[config.mk]
export PLATFORM = ihp-sg13g2
export DESIGN_NAME = lzw_channel_scheduler
export DESIGN_NICKNAME = d
export VERILOG_FILES = /design/src/rtl/lzw_channel_scheduler.sv
export SDC_FILE = /design/constraint.sdc
export NUM_CORES = 1
export LEC_CHECK = 0
export BUFFER_PORTS_ARGS = -buffer_cell sg13g2_buf_4
export CAP_MARGIN = 10
export CORE_MARGIN = 24
export CORE_UTILIZATION = 59
export DETAILED_ROUTE_END_ITERATION = 10
export GPL_TIMING_DRIVEN = 1
export MAX_ROUTING_LAYER = Metal4
export PLACE_DENSITY = 0.87
export SLEW_MARGIN = 10
export SYNTH_ARGS = -nofsm -noshare
export SYNTH_HDL_FRONTEND = slang
export SYNTH_SLANG_ARGS = --single-unit
[constraint.sdc]
create_clock -name clk -period 3.8 [get_ports clk]
set_input_delay 0.57 -clock clk [delete_from_list [all_inputs] [get_ports clk]]
set_output_delay 0.57 -clock clk [all_outputs]
set_load 0.005 [all_outputs]
[src/rtl/lzw_channel_scheduler.sv]
// lzw_channel_scheduler: runs one shared lzw_compress core over R, G, B and packs the code streams into one memory
module lzw_channel_scheduler #(
  parameter int TOTAL_PIXELS = 256,
  parameter int OUT_DEPTH    = 768
) (
  input  logic        clk,
  input  logic        rst_n,
  input  logic        start,
  input  logic        abort,
  output logic        busy,
  output logic        done,
  output logic [1:0]  ch_sel,
  output logic        core_ap_start,
  input  logic        core_ap_done,
  input  logic        core_in_ce0,
  output logic [9:0]  in_rd_addr,
  input  logic        core_out_ce0,
  input  logic        core_out_we0,
  input  logic [15:0] core_out_d0,
  input  logic [15:0] core_out_size,
  input  logic        core_out_size_vld,
  output logic        mem_we,
  output logic [11:0] mem_addr,
  output logic [15:0] mem_wdata,
  output logic [15:0] size_r,
  output logic [15:0] size_g,
  output logic [15:0] size_b,
  output logic [11:0] base_g,
  output logic [11:0] base_b,
  output logic        overflow
);
  localparam logic [2:0] IDLE = 3'd0, LAUNCH = 3'd1, RUN = 3'd2, GAP = 3'd3, FIN = 3'd4;
  logic [2:0]  state;
  logic [11:0] wr_ptr;
  logic [15:0] run_cnt;
  logic        seen;
  logic        wr, full, size_ld;
  logic [15:0] size_val;
  // Core write strobe, memory-full test and the per-channel size value to capture
  always_comb begin
    wr       = state == RUN && core_out_ce0 && core_out_we0;
    full     = wr_ptr == 12'(OUT_DEPTH);
    size_ld  = state == RUN && (core_out_size_vld || (core_ap_done && !seen));
    size_val = core_out_size_vld ? core_out_size : run_cnt + 16'(wr);
  end
  assign busy          = state != IDLE;
  assign done          = state == FIN;
  assign core_ap_start = state == LAUNCH || state == RUN;
  // Channel sequencing, input address generation, output packing and size/base capture
  always_ff @(posedge clk or negedge rst_n) begin
    if (!rst_n) begin
      state      <= IDLE;
      ch_sel     <= '0;
      in_rd_addr <= '0;
      wr_ptr     <= '0;
      run_cnt    <= '0;
      seen       <= 1'b0;
      mem_we     <= 1'b0;
      mem_addr   <= '0;
      mem_wdata  <= '0;
      size_r     <= '0;
      size_g     <= '0;
      size_b     <= '0;
      base_g     <= '0;
      base_b     <= '0;
      overflow   <= 1'b0;
    end else if (abort) begin
      state  <= IDLE;
      mem_we <= 1'b0;
    end else begin
      mem_we <= wr && !full;
      if (wr && !full) begin
        mem_addr  <= wr_ptr;
        mem_wdata <= core_out_d0;
        wr_ptr    <= wr_ptr + 12'd1;
      end
      if (wr && full) overflow <= 1'b1;
      if (wr) run_cnt <= run_cnt + 16'd1;
      if (core_ap_start && core_in_ce0 && in_rd_addr != 10'(TOTAL_PIXELS - 1)) in_rd_addr <= in_rd_addr + 10'd1;
      if (size_ld && ch_sel == 2'd0) size_r <= size_val;
      if (size_ld && ch_sel == 2'd1) size_g <= size_val;
      if (size_ld && ch_sel == 2'd2) size_b <= size_val;
      if (state == RUN && core_out_size_vld) seen <= 1'b1;
      case (state)
        IDLE: if (start) begin
          state      <= LAUNCH;
          ch_sel     <= '0;
          in_rd_addr <= '0;
          wr_ptr     <= '0;
          run_cnt    <= '0;
          seen       <= 1'b0;
          size_r     <= '0;
          size_g     <= '0;
          size_b     <= '0;
          base_g     <= '0;
          base_b     <= '0;
          overflow   <= 1'b0;
        end
        LAUNCH: state <= RUN;
        RUN: if (core_ap_done) state <= GAP;
        GAP: if (ch_sel == 2'd2) state <= FIN;
        else begin
          state      <= LAUNCH;
          ch_sel     <= ch_sel + 2'd1;
          in_rd_addr <= '0;
          run_cnt    <= '0;
          seen       <= 1'b0;
          if (ch_sel == 2'd0) base_g <= wr_ptr;
          else base_b <= wr_ptr;
        end
        default: state <= IDLE;
      endcase
    end
  end
endmodule

==> results of run 1 <==
## state kept, by name, summed over array words and instances (netlist names), 2 cells and up
register	flops
base_g	12
size_r	16
in_rd_addr	10
wr_ptr	12
size_b	16
base_b	12
mem_addr	12
run_cnt	16
mem_wdata	16
state	3
size_g	16
ch_sel	2
## through the flow
step / std cells / setup WS [ps]
finish: 900 / 1854
global placement: 837 / 1709
CTS: 900 / 1890
detailed placement: 837 / 1562
global route: 900 / 1665
floorplan: 672 / 2088
## metal layers
metal	vias to the layer above	GRT usage (%)	part of all wire, %
Metal5	-	-	0
Metal4	0	0.2896	4.8
Metal3	237	16.24	44
Metal2	2790	26.95	51
Metal1	2876	-	-
## layout make-up
| type | instances | area, um2 |
|---|---|---|
| fillers | 708 | 4013 |
| flip-flops and latches | 146 | 7152 |
| multi-input cells | 450 | 4614 |
| clock buffers | 49 | 1504 |
| clock inverters | 14 | 76.20 |
| repair buffers | 218 | 2722 |
| inverters | 23 | 125.2 |
## path summary, 6_finish.rpt
check / start / endpoint / slack (ps) / cells past startpoint
worst max-delay path: state[1]$_DFFE_PN0P_ / size_g[13]$_DFFE_PN0N_ / 1850 / 8
worst min-delay path: size_g[6]$_DFFE_PN0N_ / size_g[6]$_DFFE_PN0N_ / 290 / 2
worst max register to register: state[1]$_DFFE_PN0P_ / size_g[13]$_DFFE_PN0N_ / 1850 / 8
worst min register to register: size_g[6]$_DFFE_PN0N_ / size_g[6]$_DFFE_PN0N_ / 290 / 2
max in group asynchronous: rst_n / base_g[4]$_DFFE_PN0P_ / 2290 / 5
min in group asynchronous: rst_n / in_rd_addr[2]$_DFFE_PN0N_ / 410 / 1
## power breakdown
group	total, mW	internal (mW)	switching, mW
Clock	1.81	1.26	0.553
Sequential	2.26	2.22	0.0445
Combinational	0.335	0.181	0.154
Total	4.41	3.66	0.752
## critical path: stages (launching register included)
cell,delay (ps)
dfrbpq_1,280
nand3b_1,150
buf_1,180
nor4_2,280
buf_1,220
nand4_1,210
xnor2_1,150
o21ai_1,210
o21ai_1,130
## cells in the final DEF (no fill, tap or decap), types with 2 or more instances in the layout
cell type,instances
a21o_1,6
or4_1,2
nand3b_1,5
buf_4,157
and2_1,17
buf_8,33
and3_1,4
buf_16,16
inv_1,37
nand2b_1,16
o21ai_1,102
nand2_1,83
or2_1,3
mux2_1,51
nor4_2,3
nor3_1,18
nand4_1,14
dfrbpq_1,146
nand2_2,3
nor2_1,36
a21oi_1,33
xnor2_1,18
nor4_1,11
nand3_1,17
buf_1,61
xor2_1,2
## kinds of logic after synthesis
group / count (synthesis) / share of synthesized area (%)
simple gates: 235 / 16.63
compound gates: 144 / 10.83
xor+xnor: 20 / 2.346
mux: 51 / 7.477
buf+inv: 76 / 4.926
flops: 146 / 57.79
==> flow_summary.toml, run 1 <==
[global_route]
first_global_vias = 5981
grtUsageTotal_pct = 14.64
grt_pass1_wl_mm = 44.63
antenna_found_initial = 0
grt_overflow = 0
grt_start_max_net_pins = 17

[die]
row_count = 37
die_x_um = 192.8
ioPinCount = 158
core_area_mm2 = 0.02021
nWellTaps = 0
die_y_um = 192.8
initial_core_util_pct = 61.25
die_area_mm2 = 0.03718

[power_and_ir_drop]
power.static_leakage_nw = 409.0
p_per_area_mw_per_mm2 = 272.2
ir_drop_uv = 3428
power.total_mw = 4.407

[synth]
ys_top_cells_by_area = "dfrbpq_1 (58%), mux2_1 (7.5%), o21ai_1 (7.5%), nand2_1 (4.9%), a21oi_1 (2.4%)"
synth_nets = 713
ys_types = 32
synth_area_leader_cell = "dfrbpq_1"
synth.cell_area_mm2 = 0.01238
yosys-top-cells-count = "dfrbpq_1 (146), o21ai_1 (102), nand2_1 (83)"
synthCells = 672
synthFlopType = "dfrbpq_1"
netlist.area_leader.share_pct = 57.79
avgSynthCellArea_um2 = 18.42
ys_ff_latch = 146
ys_warn_count = 1
synth.most_common_cell = "dfrbpq_1"
ys_seq_area_share_pct = 57.79

[clock_network]
cts_tree = "done"
cts_max_path_buffers = 3
clockRootBuffer = "buf_8"
cts_buffers = 49
htree_num_levels = 5
hold_buffers = 0
postCtsSetupRepairBufs = 0
clock-sinks = 146
insertion_delay_ps = 370
clk_pin_slew_ps = 30
ctsResizeCount = 0

[placed_design]
io_buffers = 157
placed_area_mm2 = 0.01461
place_congestion = 0.6846
dp_hpwl_mm = 22.30

[sta]
finalClockSkew_ps = 7.635
worst_pin_slew_ps = 494.5
max_freq_ghz = 0.5140
relSlewSlack_pct = 80.28
fin_hold_ws_ps = 286.0
hold_violations = 0
setup_viol = 0
report.final.slew_viol_count = 0
post-route-period-util_pct = 51.20
period_needed_ps = 1946
rsz0062_at_grt = "false"
drv_fanout = 1
setup_tns_ps = 0

[final_layout]
stdcell_area_mm2 = 0.01619
final_util_pct = 80.14
drive_gt1_share_pct = 23.78
synthToLayoutAreaGrowth_pct = 30.85
antenna_cells = 0
layout.nets = 929

[status]
status = "finished, violations left"
failed_checks = "max-fanout violations"

[run]
cap_violations = 0

[setup_path]
endpoint_kind = "register"
critPathMaxFanout = 8
path_class = "reg2reg"
crit_required_ps = 4020
cp-start-kind = "register"
crit_arrival_ps = 2170

[detailed_routing]
routed_wl_mm = 29.33
viasPerCell = 6.559
wl_metal4_mm = 1.404
dr_total_vias = 5903
ant_nets = 0
route.detailed.drc = 0
wl_per_cell_um = 32.59
drtPass1Iterations = 4
dr_wl_metal3_mm = 12.85
metal2_length_mm = 15.07
drtIter0Drc = 413

[worst_hold_path]
min_path_type = "reg2reg"
No activity file was read; power rests on OpenSTA's default activity.
==> run 2, diff against run 1 <==
--- a/config.mk
+++ b/config.mk
@@ -5,14 +5,15 @@
 export SDC_FILE = /design/constraint.sdc
 export NUM_CORES = 1
 export LEC_CHECK = 0
+export ABC_AREA = 1
 export BUFFER_PORTS_ARGS = -buffer_cell sg13g2_buf_4
 export CAP_MARGIN = 10
 export CORE_MARGIN = 24
-export CORE_UTILIZATION = 59
+export CORE_UTILIZATION = 55
 export DETAILED_ROUTE_END_ITERATION = 10
 export GPL_TIMING_DRIVEN = 1
 export MAX_ROUTING_LAYER = Metal4
-export PLACE_DENSITY = 0.87
+export PLACE_DENSITY = 0.82
 export SLEW_MARGIN = 10
 export SYNTH_ARGS = -nofsm -noshare
 export SYNTH_HDL_FRONTEND = slang
==> constraint.sdc (replaced) <==
create_clock -name clk -period 1.9 [get_ports clk]
set_input_delay 0.285 -clock clk [delete_from_list [all_inputs] [get_ports clk]]
set_output_delay 0.285 -clock clk [all_outputs]
set_load 0.005 [all_outputs]
==> run 2 against run 1 <==
  * The flow still finishes with violations (max-fanout violations)
  * Power grew 110%
  * Design area up 4.7%
  * Global-route usage decreased by 0.80 points
  * Die area rose by 8.0%
  * Non-clock buffer count grew 38
  * Largest cell class unchanged
==> flow_summary.toml, run 2 <==
[status]
status = "finished, violations left"
failed_checks = "max-fanout violations"

[synth]
synth_area_leader_cell = "dfrbpq_1"
ys_top_cells_by_area = "dfrbpq_1 (56%), o21ai_1 (7.2%), mux2_1 (5.7%), nand2_1 (5.6%), a21oi_1 (4.5%)"
yosys-top-cells-count = "dfrbpq_1 (146), o21ai_1 (101), nand2_1 (98)"
ys_seq_area_share_pct = 56.02
ys_types = 30
synth.most_common_cell = "dfrbpq_1"
synthFlopType = "dfrbpq_1"
ys_ff_latch = 146
synth_nets = 787
synth.cell_area_mm2 = 0.01277
netlist.area_leader.share_pct = 56.02
synthCells = 746
avgSynthCellArea_um2 = 17.12
ys_warn_count = 1

[setup_path]
crit_arrival_ps = 2070
endpoint_kind = "register"
rr_worst_depth = 13
reg2reg_from = "state[1]$_DFFE_PN0P_"
cp_num_buf_inv = 1
path_class = "reg2reg"
crit_cells = 13
critPathMaxFanout = 4
crit_family = "simple AND/OR/NAND/NOR gates"
cp-start-kind = "register"
worstPathCellList = "inv_4 -> nor3_2 -> nand2_2 -> nor3_2 -> nand3_1 -> nor2_2 -> nand2_2 -> nor2_2 -> nand3_1 -> nor3_2 -> nand2_2 -> o21ai_1 -> a21oi_1"
ff2ff_setup_slack_ps = 70
slowest_stage = "dfrbpq_1"
r2r_end = "wr_ptr[11]$_DFFE_PN0N_"
crit_required_ps = 2140
cpPeakStageDelay_ps = 220

[clock_network]
htree_num_levels = 5
hold_buffers = 0
clockRootBuffer = "buf_8"
insertion_delay_ps = 370
clk_pin_slew_ps = 30
clock-sinks = 146
cts_buffers = 49
cts_max_path_buffers = 3
cts_tree = "done"

[sta]
fin_hold_ws_ps = 108.0
finalClockSkew_ps = 14.00
max_freq_ghz = 0.5475
fin_ws_ps = 73.61
setup_tns_ps = 0
drv_fanout = 1
period_needed_ps = 1826
post-route-period-util_pct = 96.13
hold_violations = 0
worst_pin_slew_ps = 306.1
relSlewSlack_pct = 87.79
setup_viol = 0
report.final.slew_viol_count = 0

[power_and_ir_drop]
ir_drop_uv = 9679
power.static_leakage_nw = 494.2
p_per_area_mw_per_mm2 = 551.0

[placed_design]
dp_hpwl_mm = 23.03
place_congestion = 0.7217
io_buffers = 157
dp.cells = 956
dpl_worst_slack_ps = 10.98

[worst_hold_path]
hold_start = "core_out_d0[14]"
min_path_type = "in2reg"
holdPathStages = 2
hold-path-endpoint = "mem_wdata[14]$_DFFE_PN0P_"

[detailed_routing]
ant_nets = 0
viasPerCell = 6.172
wl_per_cell_um = 29.15
drtPass1Iterations = 5
dr_total_vias = 6345
route.detailed.drc = 0
routed_wl_mm = 29.96
drtIter0Drc = 486

[run]
cap_violations = 0

[final_layout]
final_util_pct = 75.58
seq_area_mm2 = 0.007152
antenna_cells = 0
multiInputGateArea_mm2 = 0.004696
final_common_cell = "buf_4"
drive_gt1_share_pct = 23.54
synthToLayoutAreaGrowth_pct = 32.78
fill_cells = 899
layout.nets = 1057
finalNonFillerCells = 1028
final_cell_mix = "buf_4 (158), dfrbpq_1 (146), o21ai_1 (101), nand2_1 (98), inv_1 (97)"

[global_route]
grt_start_max_net_pins = 17
grt_pass1_wl_mm = 45.93
grtUsageTotal_pct = 13.84
antenna_found_initial = 0
first_global_vias = 6399
grt_overflow = 0

[die]
nWellTaps = 0
row_count = 39
die_y_um = 200.4
die_area_mm2 = 0.04014
core_area_mm2 = 0.02243
die_x_um = 200.4
initial_core_util_pct = 56.92
ioPinCount = 158
run 2: cell count changes after synthesis, sizes merged, moves of 5 or more:
cell,delta
a21o,+22
a21oi,+32
and2,-13
buf,-16
inv,+65
mux2,-11
nand2,+23
nand2b,+5
nand4,-9
nor4,-8
xnor2,-9
run 2: kinds of logic after synthesis:
| logic type | after synthesis | share of synthesized area [%] |
|---|---|---|
| simple gates | 230 | 15.15 |
| compound gates | 196 | 14.89 |
| flops | 146 | 56.02 |
| buf+inv | 125 | 7.233 |
| mux | 40 | 5.684 |
| xor+xnor | 9 | 1.023 |
run 2: how the worst max path moves through the flow:
stage	from	end	slack, ps
2_1_floorplan	core_out_we0	size_b[13]$_DFFE_PN0N_	290
3_3_place_gp	core_out_we0	wr_ptr[11]$_DFFE_PN0N_	140
3_5_place_dp	core_out_we0	wr_ptr[11]$_DFFE_PN0N_	10
4_1_cts	state[1]$_DFFE_PN0P_	wr_ptr[11]$_DFFE_PN0N_	50
5_1_grt	state[1]$_DFFE_PN0P_	wr_ptr[11]$_DFFE_PN0N_	-30
6_report	state[1]$_DFFE_PN0P_	wr_ptr[11]$_DFFE_PN0N_	70
run 2: worst register-to-register path, stage by stage (launching register included):
cell	delay (ps)
dfrbpq_1	220
inv_4	40
nor3_2	140
nand2_2	100
nor3_2	160
nand3_1	170
nor2_2	100
nand2_2	80
nor2_2	80
nand3_1	190
nor3_2	180
nand2_2	90
o21ai_1	100
a21oi_1	60
run 2: where the power goes:
part	internal [mW]	total, mW	switching, mW
Sequential	4.59	4.75	0.159
Clock	2.52	3.64	1.12
Combinational	0.524	0.953	0.429
run 2: per-layer routing:
layer | track usage [%] | routed length, um | up-vias | share of wire, %
Metal3 | 16.13 | 14020 | 242 | 47
Metal2 | 24.72 | 14760 | 2950 | 49
Metal5 | - | 0 | - | 0
Metal1 | - | - | 3153 | -
Metal4 | 0.04447 | 1182 | 0 | 3.9
run 2: cell type report:
type,count,area share [%]
clock buffers,49,8.872
clock inverters,14,0.4495
inverters,88,2.900
multi-input cells,475,27.70
flip-flops and latches,146,42.19
repair buffers,256,17.89
run 2: stage by stage:
| step | cell area, um2 | power (mW) |
|---|---|---|
| floorplan | 12770 | 5.112 |
| finish | 16950 | 9.341 |
| detailed placement | 15290 | 5.727 |
| global placement | 15290 | 5.688 |
| global route | 16950 | 9.627 |
| CTS | 16870 | 9.360 |
run 2: repair_timing:
action	CTS	global route
gates resized for setup	0	1
setup buffers	0	9
setup endpoints to repair	0	13
==> run 3, diff against run 2 <==
--- a/config.mk
+++ b/config.mk
@@ -5,13 +5,13 @@
 export SDC_FILE = /design/constraint.sdc
 export NUM_CORES = 1
 export LEC_CHECK = 0
-export ABC_AREA = 1
 export BUFFER_PORTS_ARGS = -buffer_cell sg13g2_buf_4
 export CAP_MARGIN = 10
 export CORE_MARGIN = 24
 export CORE_UTILIZATION = 55
 export DETAILED_ROUTE_END_ITERATION = 10
 export GPL_TIMING_DRIVEN = 1
+export HOLD_SLACK_MARGIN = 0.08
 export MAX_ROUTING_LAYER = Metal4
 export PLACE_DENSITY = 0.82
 export SLEW_MARGIN = 10
==> constraint.sdc (replaced) <==
create_clock -name clk -period 1.9 [get_ports clk]
set_input_delay 0.285 -clock clk [delete_from_list [all_inputs] [get_ports clk]]
set_output_delay 0.285 -clock clk [all_outputs]
set_load 0.05 [all_outputs]
==> run 3 against run 2 <==
  * Core utilization shrank 0.95 points
  * Design area shrank 2.8%
  * Critical endpoint is now ch_sel[0]$_DFFE_PN0P_
  * Largest power group unchanged
  * The run still ends with max-fanout violations unresolved
  * Sequential share of layout area grew 1.2 points
  * Die area shrank 2.3%
  * Register-to-register slack gained 130 ps
  * Final cell count shrank 9.7%
  * Sequential power shrank 4.8%
  * Routed wire length shrank 2.6%
  * Clock skew grew 4.1 ps
==> flow_summary.toml, run 3 (synthesis gave the netlist of run 1 again) <==
[sta]
setup_tns_ps = 0
setup_viol = 0
period_needed_ps = 1696
drv_fanout = 1
worst_pin_slew_ps = 461.9
relSlewSlack_pct = 81.58
finalClockSkew_ps = 18.11
rsz0062_at_grt = "false"
post-route-period-util_pct = 89.25
hold_violations = 0
report.final.slew_viol_count = 0
fin_ws_ps = 204.2
max_freq_ghz = 0.5897

[detailed_routing]
dr_wl_metal3_mm = 12.74
routed_wl_mm = 29.19
wl_per_cell_um = 31.45
viasPerCell = 6.351
route.detailed.drc = 0
dr_total_vias = 5894
metal2_length_mm = 15.55
drtIter0Drc = 366
ant_nets = 0
wl_metal4_um = 898
drtPass1Iterations = 4

[placed_design]
place_congestion = 0.7433
dp_hpwl_mm = 22.33
dpl_worst_slack_ps = 225.1
io_buffers = 157

[setup_path]
cpPeakStageDelay_ps = 420
crit_family = "simple AND/OR/NAND/NOR gates"
r2r_end = "ch_sel[0]$_DFFE_PN0P_"
cp-start-kind = "register"
crit_required_ps = 2130
ff2ff_setup_slack_ps = 200
slowest_stage = "a21oi_1"
critPathMaxFanout = 8
rr_worst_depth = 5
reg2reg_from = "state[1]$_DFFE_PN0P_"
cp_num_buf_inv = 0
endpoint_kind = "register"
cp_common_cell = "nand2_1"
worstPathCellList = "nor3_1 -> nand2_1 -> a21oi_1 -> nand2_1 -> o21ai_1"
crit_arrival_ps = 1920
path_class = "reg2reg"
crit_cells = 5

[final_layout]
synthToLayoutAreaGrowth_pct = 33.13
final_common_cell = "buf_4"
final_cell_mix = "buf_4 (159), dfrbpq_1 (146), o21ai_1 (102), nand2_1 (83), buf_1 (75)"
drive_gt1_share_pct = 23.92
seq_area_mm2 = 0.007152
layout.nets = 957
antenna_cells = 0
multiInputGateArea_mm2 = 0.004614
fill_cells = 860

[worst_hold_path]
holdPathStages = 2
hold-path-endpoint = "mem_wdata[3]$_DFFE_PN0P_"
hold_start = "core_out_d0[3]"
min_path_type = "in2reg"

[die]
row_count = 39
die_y_um = 198.0
nWellTaps = 0
initial_core_util_pct = 56.06
ioPinCount = 158
core_area_mm2 = 0.02208
die_x_um = 198.0
die_area_mm2 = 0.03921

[power_and_ir_drop]
switching_share_pct = 19.99
clock_power_share_pct = 39.5
p_comb_share_pct = 11.1
power.internal_mw = 7.333
p_per_area_mw_per_mm2 = 556.3
power_frac_seq_pct = 49.3
ir_drop_uv = 10710
p_sw_mw = 1.832
power.static_leakage_nw = 506.8

[clock_network]
clk_pin_slew_ps = 30
clockRootBuffer = "buf_8"
htree_num_levels = 5
ctsResizeCount = 0
cts_max_path_buffers = 3
cts_buffers = 49
clock-sinks = 146
cts_tree = "done"
postCtsSetupRepairBufs = 0
insertion_delay_ps = 370

[run]
cap_violations = 0

[global_route]
grtUsageTotal_pct = 13.72
grt_pass1_wl_mm = 44.62
grt_start_max_net_pins = 17
grt_overflow = 0
first_global_vias = 6066
antenna_found_initial = 0

[status]
failed_checks = "max-fanout violations"
status = "finished, violations left"
[run 3: area by class of cell]
| type | count | share of cell area [%] |
|---|---|---|
| Inverter | 23 | 0.7598 |
| Clock buffer | 49 | 9.129 |
| Timing Repair Buffer | 246 | 18.24 |
| Multi-Input combinational cell | 450 | 28.00 |
| Sequential cell | 146 | 43.41 |
| Clock inverter | 14 | 0.4625 |
[run 3: stage by stage]
stage                     hold slack (ps)  utilization [%]  power [mW]  instance area [um2]  instances
after floorplan                     260.5                -       5.115                12380        672
after global placement              270.0            67.03       5.528                14800        859
after detailed placement            279.1            67.03       5.561                14800        859
after CTS                           94.90            74.19       9.165                16380        922
after global routing                82.75            74.63       9.390                16480        928
final                               111.4            74.63       9.166                16480        928
[run 3: how the worst max path moves through the flow]
stage | startpoint | end | slack (ps)
after global placement | core_out_we0 | size_g[15]$_DFFE_PN0N_ | 260
final | state[1]$_DFFE_PN0P_ | ch_sel[0]$_DFFE_PN0P_ | 200
after detailed placement | core_out_we0 | size_r[14]$_DFFE_PN0N_ | 230
after floorplan | core_out_we0 | size_b[13]$_DFFE_PN0N_ | 470
after global routing | state[2]$_DFFE_PN0P_ | size_r[14]$_DFFE_PN0N_ | 50
after CTS | state[2]$_DFFE_PN0P_ | size_r[14]$_DFFE_PN0N_ | 260
[run 3: power by group through the flow]
stage | Sequential (mW) | Combinational, mW | Clock (mW)
after floorplan | 4.83 | 0.290 | 0
after global placement | 4.55 | 0.979 | 0
after detailed placement | 4.56 | 1.01 | 0
after CTS | 4.52 | 1.01 | 3.63
after global routing | 4.54 | 1.07 | 3.78
final | 4.52 | 1.02 | 3.62
[run 3: repair_timing]
| action | CTS | global route |
|---|---|---|
| hold buffers | 0 | 6 |
| setup endpoints to repair | 0 | 0 |
| hold endpoints to repair | 0 | 6 |
[run 3: worst register-to-register path: cells and delay by family, from the launching register on]
kind / cells / stage delay, ps
and+or+nand+nor: 3 / 780
AOI/OAI and AO/OA: 2 / 540
DFF: 1 / 240
[run 3: layer usage]
metal	GRT usage [%]	up-vias	part of all wire (%)
Metal1	-	2941	-
Metal4	0.2833	0	3.1
Metal2	25.27	2806	53
Metal3	15.19	147	44
Metal5	-	-	0
